### src/rtl/watch_pkg.sv
// Shared encodings and timing constants for the watch mode controller.
package watch_pkg;

  typedef enum logic [1:0] {
    SW_IDLE = 2'd0,
    SW_RUN  = 2'd1,
    SW_HOLD = 2'd2
  } sw_state_e;

  typedef enum logic {
    AL_OFF  = 1'b0,
    AL_RING = 1'b1
  } alarm_state_e;

  localparam int CLK_PER_MS = 5;
  localparam int MS_PER_SEC = 1000;
  localparam int RING_SECS  = 60;

endpackage

### src/rtl/watch_mode_controller_if.sv
// Button, alarm and status signals exchanged between the controller and its surroundings.
interface watch_mode_controller_if;

  logic Control;
  logic Start_S;
  logic Stop_S;
  logic Reset_S;
  logic AlarmEnable;
  logic AlarmMatch;
  logic MsTick;
  logic SecTick;
  logic SW_Run;
  logic SW_Clear;
  logic SW_State;
  logic Alarm;
  logic DispSel;

  modport master (
    output Control, Start_S, Stop_S, Reset_S, AlarmEnable, AlarmMatch,
    input  MsTick, SecTick, SW_Run, SW_Clear, SW_State, Alarm, DispSel
  );

  modport slave (
    input  Control, Start_S, Stop_S, Reset_S, AlarmEnable, AlarmMatch,
    output MsTick, SecTick, SW_Run, SW_Clear, SW_State, Alarm, DispSel
  );

endinterface

### src/rtl/watch_mode_controller_edge_detect.sv
// One-bit rising-edge detector; history resets to 1 so a level held through reset is not an edge.
module edge_detect (
  input  logic clk,
  input  logic reset,
  input  logic d_i,
  output logic rise_o
);

  logic prev_q;

  always_ff @(posedge clk) begin
    if (reset) prev_q <= 1'b1;
    else       prev_q <= d_i;
  end

  assign rise_o = d_i & ~prev_q;

endmodule

### src/rtl/watch_mode_controller.sv
// Watch controller: ms/s prescaler, stopwatch FSM and alarm FSM.
module watch_mode_controller
  import watch_pkg::*;
#(
  parameter int ClkPerMs = CLK_PER_MS,
  parameter int MsPerSec = MS_PER_SEC,
  parameter int RingSecs = RING_SECS
) (
  input  logic                    Clock_5K,
  input  logic                    Reset,
  watch_mode_controller_if.slave  bus
);

  localparam int MsW   = (ClkPerMs > 1) ? $clog2(ClkPerMs) : 1;
  localparam int SecW  = (MsPerSec > 1) ? $clog2(MsPerSec) : 1;
  localparam int RingW = (RingSecs > 1) ? $clog2(RingSecs) : 1;

  logic [MsW-1:0]   msCnt_q, msCnt_d;
  logic [SecW-1:0]  secCnt_q, secCnt_d;
  logic [RingW-1:0] ringCnt_q, ringCnt_d;
  logic             dispSel_q;
  logic             msTick, secTick;

  sw_state_e        swState_q, swState_d;
  logic             swClear_q, swClear_d;
  alarm_state_e     alState_q, alState_d;
  logic             swRun, alarm;

  logic startRise, stopRise, clearRise, matchRise;
  logic swStart, swStop, swClr, dismiss;

  edge_detect u_start (.clk(Clock_5K), .reset(Reset), .d_i(bus.Start_S),    .rise_o(startRise));
  edge_detect u_stop  (.clk(Clock_5K), .reset(Reset), .d_i(bus.Stop_S),     .rise_o(stopRise));
  edge_detect u_clear (.clk(Clock_5K), .reset(Reset), .d_i(bus.Reset_S),    .rise_o(clearRise));
  edge_detect u_match (.clk(Clock_5K), .reset(Reset), .d_i(bus.AlarmMatch), .rise_o(matchRise));

  // Stopwatch buttons act only in stopwatch mode; Stop in clock mode dismisses the alarm.
  assign swStart = startRise & ~bus.Control;
  assign swStop  = stopRise  & ~bus.Control;
  assign swClr   = clearRise & ~bus.Control;
  assign dismiss = stopRise  &  bus.Control;

  assign msTick  = (msCnt_q == MsW'(ClkPerMs - 1));
  assign secTick = msTick && (secCnt_q == SecW'(MsPerSec - 1));

  always_comb begin
    msCnt_d  = msTick ? '0 : msCnt_q + MsW'(1);
    secCnt_d = secCnt_q;
    if (msTick) secCnt_d = secTick ? '0 : secCnt_q + SecW'(1);
  end

  always_ff @(posedge Clock_5K) begin
    if (Reset) begin
      msCnt_q   <= '0;
      secCnt_q  <= '0;
      dispSel_q <= bus.Control;
    end else begin
      msCnt_q   <= msCnt_d;
      secCnt_q  <= secCnt_d;
      dispSel_q <= bus.Control;
    end
  end

  always_ff @(posedge Clock_5K) begin
    if (Reset) begin
      swState_q <= SW_IDLE;
      swClear_q <= 1'b0;
      alState_q <= AL_OFF;
      ringCnt_q <= '0;
    end else begin
      swState_q <= swState_d;
      swClear_q <= swClear_d;
      alState_q <= alState_d;
      ringCnt_q <= ringCnt_d;
    end
  end

  // Clear outranks Stop, which outranks Start, when edges coincide.
  always_comb begin
    swState_d = swState_q;
    swClear_d = 1'b0;
    case (swState_q)
      SW_IDLE: if (swStart) swState_d = SW_RUN;
      SW_RUN: begin
        if (swClr) begin
          swState_d = SW_IDLE;
          swClear_d = 1'b1;
        end else if (swStop) begin
          swState_d = SW_HOLD;
        end
      end
      SW_HOLD: begin
        if (swClr) begin
          swState_d = SW_IDLE;
          swClear_d = 1'b1;
        end else if (swStart) begin
          swState_d = SW_RUN;
        end
      end
      default: swState_d = SW_IDLE;
    endcase
  end

  always_comb begin
    alState_d = alState_q;
    ringCnt_d = ringCnt_q;
    case (alState_q)
      AL_OFF: begin
        ringCnt_d = '0;
        if (matchRise && bus.AlarmEnable) alState_d = AL_RING;
      end
      AL_RING: begin
        if (secTick) ringCnt_d = ringCnt_q + RingW'(1);
        if (!bus.AlarmEnable || dismiss ||
            (secTick && ringCnt_q == RingW'(RingSecs - 1))) begin
          alState_d = AL_OFF;
          ringCnt_d = '0;
        end
      end
      default: alState_d = AL_OFF;
    endcase
  end

  always_comb begin
    swRun = (swState_q == SW_RUN);
    alarm = (alState_q == AL_RING);
  end

  assign bus.MsTick   = msTick;
  assign bus.SecTick  = secTick;
  assign bus.SW_Run   = swRun;
  assign bus.SW_State = swRun;
  assign bus.SW_Clear = swClear_q;
  assign bus.Alarm    = alarm;
  assign bus.DispSel  = dispSel_q;

endmodule

### src/flat_wrapper.sv
// flat-port wrapper written by rule: the top's interface ports become plain ports
module watch_mode_controller_flat import watch_pkg::*;
#(
  parameter int ClkPerMs = CLK_PER_MS,
  parameter int MsPerSec = MS_PER_SEC,
  parameter int RingSecs = RING_SECS
)
  (Clock_5K, Reset, bus_Control, bus_Start_S, bus_Stop_S, bus_Reset_S, bus_AlarmEnable, bus_AlarmMatch, bus_MsTick, bus_SecTick, bus_SW_Run, bus_SW_Clear, bus_SW_State, bus_Alarm, bus_DispSel);
  watch_mode_controller_if bus_i ();
  input  logic Clock_5K;
  input  logic Reset;
  input wire logic [$bits(bus_i.Control)-1:0] bus_Control;
  input wire logic [$bits(bus_i.Start_S)-1:0] bus_Start_S;
  input wire logic [$bits(bus_i.Stop_S)-1:0] bus_Stop_S;
  input wire logic [$bits(bus_i.Reset_S)-1:0] bus_Reset_S;
  input wire logic [$bits(bus_i.AlarmEnable)-1:0] bus_AlarmEnable;
  input wire logic [$bits(bus_i.AlarmMatch)-1:0] bus_AlarmMatch;
  output wire logic [$bits(bus_i.MsTick)-1:0] bus_MsTick;
  output wire logic [$bits(bus_i.SecTick)-1:0] bus_SecTick;
  output wire logic [$bits(bus_i.SW_Run)-1:0] bus_SW_Run;
  output wire logic [$bits(bus_i.SW_Clear)-1:0] bus_SW_Clear;
  output wire logic [$bits(bus_i.SW_State)-1:0] bus_SW_State;
  output wire logic [$bits(bus_i.Alarm)-1:0] bus_Alarm;
  output wire logic [$bits(bus_i.DispSel)-1:0] bus_DispSel;
  assign bus_i.Control = bus_Control;
  assign bus_i.Start_S = bus_Start_S;
  assign bus_i.Stop_S = bus_Stop_S;
  assign bus_i.Reset_S = bus_Reset_S;
  assign bus_i.AlarmEnable = bus_AlarmEnable;
  assign bus_i.AlarmMatch = bus_AlarmMatch;
  assign bus_MsTick = bus_i.MsTick;
  assign bus_SecTick = bus_i.SecTick;
  assign bus_SW_Run = bus_i.SW_Run;
  assign bus_SW_Clear = bus_i.SW_Clear;
  assign bus_SW_State = bus_i.SW_State;
  assign bus_Alarm = bus_i.Alarm;
  assign bus_DispSel = bus_i.DispSel;
  watch_mode_controller #(.ClkPerMs(ClkPerMs), .MsPerSec(MsPerSec), .RingSecs(RingSecs)) u_core (.Clock_5K(Clock_5K), .Reset(Reset), .bus(bus_i));
endmodule
### config.mk
export PLATFORM = asap7
export DESIGN_NAME = watch_mode_controller_flat
export DESIGN_NICKNAME = d
export VERILOG_FILES = /design/src/rtl/watch_pkg.sv /design/src/rtl/watch_mode_controller_if.sv /design/src/rtl/watch_mode_controller_edge_detect.sv /design/src/rtl/watch_mode_controller.sv /design/src/flat_wrapper.sv
export SDC_FILE = /design/constraint.sdc
export NUM_CORES = 1
export LEC_CHECK = 0
export BUFFER_PORTS_ARGS = -buffer_cell BUFx4_ASAP7_75t_R
export CAP_MARGIN = 20
export CORE_MARGIN = 1.5
export CORE_UTILIZATION = 32
export CORNER = TC
export CTS_CLUSTER_SIZE = 8
export DETAILED_ROUTE_END_ITERATION = 10
export GPL_TIMING_DRIVEN = 0
export PLACE_DENSITY = 0.56
export SLEW_MARGIN = 10
export SYNTH_ARGS = -nofsm -noshare
export SYNTH_HDL_FRONTEND = slang
export SYNTH_SLANG_ARGS = --single-unit
### constraint.sdc
# times in ps, capacitances in fF
create_clock -name Clock_5K -period 360 [get_ports Clock_5K]
set_input_delay 36 -clock Clock_5K [delete_from_list [all_inputs] [get_ports Clock_5K]]
set_output_delay 36 -clock Clock_5K [all_outputs]
set_load 2 [all_outputs]
### asap7_excerpts/config.mk
# Excerpt of asap7/config.mk
# A value set with ?= is a default, which the design's own settings replace.
export DONT_USE_CELLS          = *x1p*_ASAP7* *xp*_ASAP7*
export DONT_USE_CELLS          += SDF* ICG*
export IO_PLACER_H             ?= M4
export IO_PLACER_V             ?= M5
export PLACE_DENSITY ?= 0.60
export MIN_ROUTING_LAYER       ?= M2
export MIN_CLK_ROUTING_LAYER   ?= M4
export MAX_ROUTING_LAYER       ?= M7
### asap7_excerpts/tech.lef
# Excerpt of asap7/lef/asap7_tech_1x_201209.lef
LAYER M1
  TYPE ROUTING ;
  DIRECTION VERTICAL ;
  PITCH 0.036 ;
  WIDTH 0.018 ;
END M1
LAYER M2
  TYPE ROUTING ;
  DIRECTION HORIZONTAL ;
  WIDTH 0.018 ;
  PITCH 0.045 0.036 ;
END M2
LAYER M3
  TYPE ROUTING ;
  DIRECTION VERTICAL ;
  PITCH 0.036 ;
  WIDTH 0.018 ;
END M3
LAYER M4
  TYPE ROUTING ;
  DIRECTION HORIZONTAL ;
  PITCH 0.048 ;
  WIDTH 0.024 ;
END M4
LAYER M5
  TYPE ROUTING ;
  DIRECTION VERTICAL ;
  PITCH 0.048 ;
  WIDTH 0.024 ;
END M5
LAYER M6
  TYPE ROUTING ;
  DIRECTION HORIZONTAL ;
  PITCH 0.064 ;
  WIDTH 0.032 ;
END M6
LAYER M7
  TYPE ROUTING ;
  DIRECTION VERTICAL ;
  PITCH 0.064 ;
  WIDTH 0.032 ;
  TYPE ROUTING ;
  DIRECTION VERTICAL ;
END M7
# Excerpt of asap7/lef/asap7sc7p5t_28_R_1x_220121a.lef
SITE asap7sc7p5t
  CLASS CORE ;
  SIZE 0.054 BY 0.270 ;
END asap7sc7p5t
### asap7_excerpts/setRC.tcl
# Excerpt of asap7/setRC.tcl
# kohm/um and fF/um, for estimates until the routed wires are extracted.
set_layer_rc -layer M2 -resistance 4.62311E-02 -capacitance 1.84542E-01
set_layer_rc -layer M3 -resistance 3.63251E-02 -capacitance 1.53955E-01
set_layer_rc -layer M4 -resistance 2.03083E-02 -capacitance 1.89434E-01
set_layer_rc -layer M5 -resistance 1.93005E-02 -capacitance 1.71593E-01
set_layer_rc -layer M6 -resistance 1.18619E-02 -capacitance 1.76146E-01
set_layer_rc -layer M7 -resistance 1.25311E-02 -capacitance 1.47030E-01
set_wire_rc -signal -resistance 3.23151E-02 -capacitance 1.73323E-01
set_wire_rc -clock -resistance 5.13971E-02 -capacitance 1.44549E-01
### asap7_excerpts/cells.lib
/* Excerpt of the cell library that the flow read, with its values unchanged. Cells: for some kinds
   of gate, the type with the most instances after synthesis. It also covers part of the worst setup
   path after synthesis. Delay tables are given for some arcs of that path, cut to the rows and
   columns near its slews and loads. Of an arc's conditions, only those that set its delay on the
   path are kept. All files have the units and conditions of the first. Everything else is left out.
   */
/* asap7/lib/NLDM/asap7sc7p5t_INVBUF_RVT_TT_nldm_220122.lib.gz */
library (asap7sc7p5t_INVBUF_RVT_TT_nldm_211120) {
  delay_model : table_lookup;
  capacitive_load_unit (1,ff);
  leakage_power_unit : "1pW";
  time_unit : "1ps";
  voltage_unit : "1V";
  nom_temperature : 25;
  nom_voltage : 0.7;
  operating_conditions (PVT_0P7V_25C) {
    process : 1;
    temperature : 25;
    voltage : 0.7;
  }
  cell (INVx1_ASAP7_75t_R) {
    area : 0.04374;
    leakage_power () {
      value : 51.1588;
    }
    pin (Y) {
      direction : output;
      function : "!A";
    }
    pin (A) {
      direction : input;
      capacitance : 0.619928;
    }
  }
}
/* asap7/lib/NLDM/asap7sc7p5t_OA_RVT_TT_nldm_211120.lib.gz */
library (asap7sc7p5t_OA_RVT_TT_nldm_211120) {
  cell (OA211x2_ASAP7_75t_R) {
    area : 0.11664;
    leakage_power () {
      value : 158.446;
    }
    pin (Y) {
      direction : output;
      function : "(A1 * B * C) + (A2 * B * C)";
    }
    pin (A1) {
      direction : input;
      capacitance : 0.488092;
    }
    pin (A2) {
      direction : input;
      capacitance : 0.516908;
    }
    pin (B) {
      direction : input;
      capacitance : 0.393812;
    }
    pin (C) {
      direction : input;
      capacitance : 0.404454;
    }
  }
}
/* asap7/lib/NLDM/asap7sc7p5t_SEQ_RVT_TT_nldm_220123.lib */
library (asap7sc7p5t_SEQ_RVT_TT_nldm_220123) {
  lu_table_template (delay_template_7x7) {
    variable_1 : input_net_transition;
    variable_2 : total_output_net_capacitance;
  }
  cell (DFFHQNx1_ASAP7_75t_R) {
    area : 0.2916;
    leakage_power () {
      value : 229.737;
    }
    pin (QN) {
      direction : output;
      function : "IQN";
      timing () {
        related_pin : "CLK";
        timing_sense : non_unate;
        timing_type : rising_edge;
        cell_fall (delay_template_7x7) {
          index_1 ("5, 10, 20");
          index_2 ("2.88, 5.76");
          values ( \
            "58.9449, 71.3712", \
            "60.6831, 73.1098", \
            "63.9543, 76.3841" \
          );
        }
      }
    }
    pin (CLK) {
      direction : input;
      capacitance : 0.474736;
    }
    pin (D) {
      direction : input;
      capacitance : 0.558822;
    }
    ff (IQN,IQNN) {
      clocked_on : "CLK";
      next_state : "!D";
    }
  }
}
/* asap7/lib/NLDM/asap7sc7p5t_SIMPLE_RVT_TT_nldm_211120.lib.gz */
library (asap7sc7p5t_SIMPLE_RVT_TT_nldm_211120) {
  lu_table_template (delay_template_7x7_x1) {
    variable_1 : input_net_transition;
    variable_2 : total_output_net_capacitance;
  }
  cell (AND2x2_ASAP7_75t_R) {
    area : 0.08748;
    pin (Y) {
      direction : output;
      function : "(A * B)";
      timing () {
        related_pin : "B";
        timing_sense : positive_unate;
        timing_type : combinational;
        cell_rise (delay_template_7x7_x1) {
          index_1 ("5, 10");
          index_2 ("1.44, 2.88");
          values ( \
            "19.3874, 22.9997", \
            "21.042, 24.6474" \
          );
        }
      }
    }
    pin (A) {
      direction : input;
      capacitance : 0.483326;
    }
    pin (B) {
      direction : input;
      capacitance : 0.526322;
    }
  }
  cell (OR3x1_ASAP7_75t_R) {
    area : 0.08748;
    leakage_power () {
      value : 98.7865;
    }
    pin (Y) {
      direction : output;
      function : "(A) + (B) + (C)";
      timing () {
        related_pin : "C";
        timing_sense : positive_unate;
        timing_type : combinational;
        cell_fall (delay_template_7x7_x1) {
          index_1 ("20, 40");
          index_2 ("0.72, 1.44, 2.88");
          values ( \
            "31.1625, 34.7543, 40.6799", \
            "34.8504, 38.4776, 44.4442" \
          );
        }
      }
    }
    pin (A) {
      direction : input;
      capacitance : 0.591509;
    }
    pin (B) {
      direction : input;
      capacitance : 0.553062;
    }
    pin (C) {
      direction : input;
      capacitance : 0.553348;
    }
  }
  cell (XOR2x2_ASAP7_75t_R) {
    area : 0.16038;
    pin (Y) {
      direction : output;
      function : "(A * !B) + (!A * B)";
      timing () {
        related_pin : "B";
        timing_sense : negative_unate;
        timing_type : combinational;
        when : "A";
        cell_rise (delay_template_7x7_x1) {
          index_1 ("5, 10, 20");
          index_2 ("1.44, 2.88, 5.76");
          values ( \
            "32.5345, 36.3248, 42.84", \
            "34.2749, 38.0655, 44.5554", \
            "37.7394, 41.5295, 48.0387" \
          );
        }
      }
    }
    pin (A) {
      direction : input;
      capacitance : 0.920837;
    }
    pin (B) {
      direction : input;
      capacitance : 0.972031;
    }
  }
}
## Word-level counts from Yosys, hierarchy flattened

Cells that the tools add are included.

| storage, ports and cells | value |
|---|---|
| register bits | 28 |
| bits of input ports | 8 |
| output and inout bits | 7 |

| cells by class | value |
|---|---|
| equality and inequality tests | 7 |
| add/sub/neg operators | 3 |
| mux-type cells | 13 |
| reduce and logical (&&, ||, !) cells | 10 |
| bitwise operators | 15 |

Operators by type and width:

| kind | count |
|---|---|
| 6-bit 2-to-1 mux | 2 |
| 6-bit case mux with 2 select lines | 1 |
| 10-bit by 1-bit adder with 10-bit output, second input constant | 1 |
| 10-bit == test, second input constant | 1 |
| 10-bit 2-to-1 mux | 1 |
| 1-bit AND | 8 |
| 2-bit 2-to-1 mux | 4 |
| 1-bit inverter | 7 |
| 6-bit by 1-bit adder with 6-bit output, second input constant | 1 |
| 6-bit == test, second input constant | 1 |
| 2-bit case mux with 3 select lines | 1 |
| 2-bit OR reduction | 3 |
| 3-bit by 1-bit adder with 3-bit output, second input constant | 1 |
| 3-bit == test, second input constant | 1 |
| 1-bit logical AND | 3 |
| 1-bit 2-to-1 mux | 3 |
| 3-bit by 1-bit inequality test with 1-bit output, second input constant | 1 |
| 3-bit by 2-bit inequality test with 1-bit output, second input constant | 1 |
| 2-bit by 1-bit == test with 1-bit output, second input constant | 1 |
| 2-bit == test, second input constant | 1 |
| 2-bit zero test | 1 |
| 1-bit logical OR | 2 |
| 1-bit case mux with 2 select lines | 1 |
| 1-bit zero test | 1 |

## Logic depth before layout (Yosys ltp)

| logic depth | value |
|---|---|
| word-level depth | 7 |
| mapped depth | 6 |

## Modules after synthesis

A second synthesis with hierarchy kept.

| unflattened totals | value |
|---|---|
| cell total of the unflattened synthesis | 129 |
| area, all modules | 17.992 um2 |

Modules (own cells, without submodules):

| module | area an instance (um2) | seq. area each (um2) | cells an instance | instances |
|---|---|---|---|---|
| watch_mode_controller | 15.776 | 6.998 | 117 | 1 |
| edge_detect | 0.554 | 0.292 | 3 | 4 |

## Least setup slack after synthesis

No wires, ideal clock.

| timing | value |
|---|---|
| path kind | register -> register |
| start | register u_core.secCnt_q[0] |
| end | register u_core.secCnt_q[8] |
| path buffers | 0 |
| setup slack | 85.3 ps |
| period minus slack after synthesis | 274.7 ps |
| setup time | 16.8 ps |
| arrival time | 258.0 ps |
| stages on the path, launching flop included | 6 |
| cells stage by stage | DFFHQNx1 > OR3x1 > OR5x1 > OR3x1 > XOR2x2 > AND2x2 |

| on the way | value |
|---|---|
| cells in the longest elaborated chain, start to end | 3 |
| elaborated cells on any way between the ends | 4 |
| classes of those cells | 1 x add/sub; 1 x eq/ne; 1 x mux; 1 x reduce/logical |

RTL lines:

| what | RTL line | text |
|---|---|---|
| start: declaration | watch_mode_controller.sv:19 | `logic [SecW-1:0] secCnt_q, secCnt_d;` |
| start signal: assignment | watch_mode_controller.sv:59 | `secCnt_q <= secCnt_d;` |
| branches (longest 2 deep; another with 10-bit by 1-bit adder with 10-bit output) | - |  |
| 10-bit 2-to-1 mux (*) | watch_mode_controller.sv:49 | `if (msTick) secCnt_d = secTick ? '0 : secCnt_q + SecW'(1);` |

Every way passes the cells marked *.
A chain may end at the register's enable or synchronous reset.

## Worst setup path in the final report

| timing | value |
|---|---|
| start | register u_core.secCnt_q[6] |
| end | output port bus_SecTick |

| on the way | value |
|---|---|
| cells in the longest elaborated chain, start to end | 2 |

RTL lines:

| what | RTL line | text |
|---|---|---|
| 10-bit == test | watch_mode_controller.sv:44 | `assign secTick = msTick && (secCnt_q == SecW'(MsPerSec - 1));` |
| 1-bit logical AND | watch_mode_controller.sv:44 |  |
| end: declaration | flat_wrapper.sv:19 | `output wire logic [$bits(bus_i.SecTick)-1:0] bus_SecTick;` |

No other way between the ends.

## Use of the excerpt's cells after synthesis

Instances and area:

| cell type | count | total area (um2) |
|---|---|---|
| DFFHQNx1 | 28 | 8.165 |
| INVx1 | 15 | 0.656 |
| OR3x1 | 11 | 0.962 |
| OA211x2 | 9 | 1.050 |
| AND2x2 | 9 | 0.787 |
| XOR2x2 | 6 | 0.962 |
| other types (16) | 53 | 5.395 |
| all cells | 131 | 17.977 |

## Worst setup path after synthesis, arc by arc

No wires, ideal clock.

| start of the path | value |
|---|---|
| path kind | register -> register |
| clock arrival at the launching flip-flop | 0.0 ps |

Arc by arc:

| cell type | timing arc | edge in and out | slew at the input (ps) | fanout | load capacitance (fF) | cell delay (ps) |
|---|---|---|---|---|---|---|
| DFFHQNx1 | CLK -> QN | rise -> fall | 0.0 | 4 | 3.10 | 58.1 |
| OR3x1 | B -> Y | fall -> fall | 36.4 | 7 | 3.70 | 47.2 |
| OR5x1 | D -> Y | fall -> fall | 31.6 | 4 | 3.01 | 62.2 |
| OR3x1 | C -> Y | fall -> fall | 32.6 | 2 | 1.51 | 37.4 |
| XOR2x2 | B -> Y | fall -> rise | 17.7 | 1 | 0.53 | 34.6 |
| AND2x2 | B -> Y | rise -> rise | 8.9 | 1 | 0.56 | 18.5 |

| end of the path | value |
|---|---|
| arrival time | 258.0 ps |
| required time | 343.2 ps |
| setup slack | 85.3 ps |

==> summary.md <==
| Metric | Value |
|---|---|
| Main synth FF type | `DFFHQNx1` |
| Register area share after synthesis | `0.454` |
| Pre-antenna DRT Iters | `3` |
| Die H | `10.5 µm` |
| Clk sinks | `28` |
| Top routing layer in use | `M5` |
| M4 wire length | `13 µm` |
| VDD IR max | `1.69 mV` |
| Post-DR vias/cell | `5.67` |
| Clock Skew | `5.76 ps` |
| TritonCTS clock tree | `done` |
| Worst hold-check path type | `primary input to register` |
| Synth Instances | `131` |
| Finished Layout Cells | `204` |
| Dpl hpwl | `228 µm` |
| CP Data Required Time | `324 ps` |
| Die Area | `110 µm²` |
| R2r setup slk | `65 ps` |
| WHS Path Cells | `2` |
| Mapped Nets | `139` |
| Ports | `15` |
| Net Sw Frac | `0.247` |
| First-pass GRT wire length | `487 µm` |
| Status | `completed` |
| Core area | `54.3 µm²` |
| Placed insts | `199` |
| DRT iter0 DRCs | `22` |
| Max H-tree Level | `1` |
| PwrDens | `7060 mW/mm²` |
| DR WL M3 | `141 µm` |
| Starting density of the core | `0.331` |
| Hold endpoint | `u_core.bus.DispSel` |
| Ys async rst share | `0` |
| Crit Reg-Reg Endpoint | `u_core.secCnt_q[8]` |
| Reg2Reg Depth | `5` |
| CTS Buf Count | `3` |
| Routed len/inst | `1.43 µm` |
| Setup TNS | `0 ps` |
| Critical Path Sink Type | `output port` |
| Fin crit share | `0.953` |
| P&R area growth vs syn | `18.7%` |
| Syn avg cell area | `0.137 µm²` |
| Final Slew Violations | `0` |
| Post-synthesis cell type count | `22` |
| Root buffer selected by CTS | `BUFx2` |
| Startpoint types | `register` |
| Die Span X | `10.5 µm` |
| Grt total ovfl | `0` |
| Post-synthesis cell area | `18.0 µm²` |
| Syn. warnings | `1` |
| PortBufs | `14` |
| Share of layout cells above drive strength 1 | `0.413` |
| Tmin final | `343 ps` |
| Int Pwr | `0.000113 W` |
| Largest net degree at the start of global routing | `17` |
| Gr usage total | `0.0341` |
| Clk pwr share | `0.251` |
| Flops & latches, synth | `28` |
| Worst Path Arrival | `307 ps` |
| R2r startpoint | `u_core.secCnt_q[0]` |
| Num rows | `27` |
| Post-route ant nets | `0` |
| Lkg Pwr | `19.7 nW` |
| Vias | `1157` |
| Antenna Cells | `0` |
| RSZ-0062 raised after global routing | `false` |
| GP Congestion | `0.496` |
| Routed WL | `291 µm` |
| Net count, final | `159` |
| Type of the worst setup path | `register to output port` |
| Final hold vios | `0` |
| Worst-Skew Late Latency | `53 ps` |
| Comb power frac | `0.104` |
| Vias in the first global route | `1092` |
| Flop pwr share | `0.645` |
| Setup-failing EPs final | `0` |
| DRC | `0` |
| Max Cap Viol | `0` |
| M2 WL | `119 µm` |
| Net switching power | `0.0000373 W` |
| Post-CTS Setup Inserts | `0` |
| Max_slew headroom | `0.810` |
| HP Start | `bus_Control` |
| Slew @ Worst Pin | `60.9 ps` |
| Post-cts sizing count | `0` |
| Reg clk slew, reported paths | `48 ps` |
| FMAX | `2.91 GHz` |
| Clk buf depth | `2` |
| Worst-path fanout max | `4` |
==> synth_stat cells (2+ instances only) <==
library cell,instances,area share
DFFHQNx1,28,0.45
INVx1,15,0.036
OR3x1,11,0.054
AND2x2,9,0.044
OA211x2,9,0.058
AND3x1,8,0.039
OAI21x1,8,0.052
OR2x2,8,0.039
XOR2x2,6,0.054
OA21x2,5,0.028
NAND2x1,4,0.019
AO21x1,3,0.015
OR5x1,3,0.019
XNOR2x2,3,0.027
BUFx2,2,0.0081
NOR2x1,2,0.0097
OR4x1,2,0.011
==> final cells by class <==
class / instances / area [µm²]
flip-flops and latches: 28 / 8.16
inverters: 15 / 0.656
multi-input cells: 85 / 8.92
clock buffers: 3 / 0.219
well taps: 54 / 1.57
plain buffers: 3 / 0.233
clock inverters: 1 / 0.0729
fillers: 282 / 33.0
repair buffers: 15 / 1.50
==> worst max-delay path, cell delays in order (launching register included) <==
cell	delay [ps]
DFFHQNx1	74
OR4x1	46
OR3x1	34
OR5x1	59
INVx1	13
BUFx4	26
==> power groups by stage <==
| stage | Clock [W] | Combinational [W] | Sequential (W) |
|---|---|---|---|
| finish | 0.0000378 | 0.0000156 | 0.0000972 |
| global route | 0.0000409 | 0.0000165 | 0.0000975 |
| CTS | 0.0000389 | 0.0000158 | 0.0000972 |
| detailed placement | 0 | 0.0000155 | 0.000101 |
| global placement | 0 | 0.0000154 | 0.000101 |
| floorplan | 0 | 0.0000107 | 0.000101 |
==> routing by layer <==
| layer | vias to the layer above | global-route usage |
|---|---|---|
| M7 | - | 0 |
| M6 | 0 | 0 |
| M5 | 0 | 0.0162 |
| M4 | 17 | 0.0164 |
| M3 | 28 | 0.0639 |
| M2 | 627 | 0.0707 |
| M1 | 485 | - |
==> cells in the final DEF (no fill, tap or decap) <==
master / synthesis / layout
AND4x1: 1 / 1
AOI21x1: 1 / 1
DFFHQNx1: 28 / 28
BUFx2: 2 / 6
INVx3: 0 / 1
AND5x1: 1 / 1
AND2x2: 9 / 9
XOR2x2: 6 / 6
OR4x1: 2 / 2
AO21x1: 3 / 3
BUFx4: 0 / 14
OR2x2: 8 / 8
BUFx3: 1 / 1
XNOR2x2: 3 / 3
NAND3x1: 1 / 1
NAND2x1: 4 / 4
OA211x2: 9 / 9
OA21x2: 5 / 5
OR3x1: 11 / 11
NOR2x1: 2 / 2
OR5x1: 3 / 3
INVx1: 15 / 15
OAI21x1: 8 / 8
AND3x1: 8 / 8
==> registers in the layout, summed over array words and instances, names as in the netlist <==
register / count
u_core.bus.Alarm: 1
u_core.bus.DispSel: 1
u_core.bus.SW_Clear: 1
u_core.msCnt_q: 3
u_core.ringCnt_q: 6
u_core.secCnt_q: 10
u_core.swState_q: 2
u_core.u_clear.prev_q: 1
u_core.u_match.prev_q: 1
u_core.u_start.prev_q: 1
u_core.u_stop.prev_q: 1
==> through the flow <==
| stage | cell area (µm²) | power (W) | setup WS [ps] | hold slack (ps) | util |
|---|---|---|---|---|---|
| floorplan | 18.0 | 0.000112 | 85.3 | 25.4 | - |
| finish | 21.3 | 0.000151 | 16.9 | 3.67 | 0.393 |
| detailed placement | 21.0 | 0.000117 | 72.7 | 51.0 | 0.386 |
| global placement | 21.0 | 0.000117 | 76.5 | 50.9 | 0.386 |
| CTS | 21.3 | 0.000152 | 15.1 | 2.75 | 0.393 |
| global route | 21.3 | 0.000155 | 5.42 | 0.447 | 0.393 |
==> worst max path at each step <==
stage	slack, ps	to	startpoint	cells after the start
floorplan	85	u_core.secCnt_q[8]	u_core.secCnt_q[0]	5
global placement	76	u_core.ringCnt_q[1]	u_core.secCnt_q[6]	5
detailed placement	73	u_core.secCnt_q[8]	u_core.secCnt_q[0]	5
CTS	15	bus_SecTick	u_core.secCnt_q[6]	5
global route	5	bus_SecTick	u_core.secCnt_q[6]	5
finish	17	bus_SecTick	u_core.secCnt_q[6]	5
==> cells by family (layout without fill, tap and decap cells) <==
| group | after synthesis | count (layout) | share of synthesized area |
|---|---|---|---|
| xor+xnor | 9 | 9 | 0.0803 |
| flops | 28 | 28 | 0.454 |
| simple gates | 50 | 50 | 0.256 |
| compound gates | 26 | 26 | 0.160 |
| buf+inv | 18 | 37 | 0.0495 |
==> timing repair <==
action	4_1_cts	5_1_grt
hold endpoints to repair	1	0
endpoints found under the setup margin	0	0
hold buffers	1	0
Note: power is estimated with default switching activity, not from simulation.
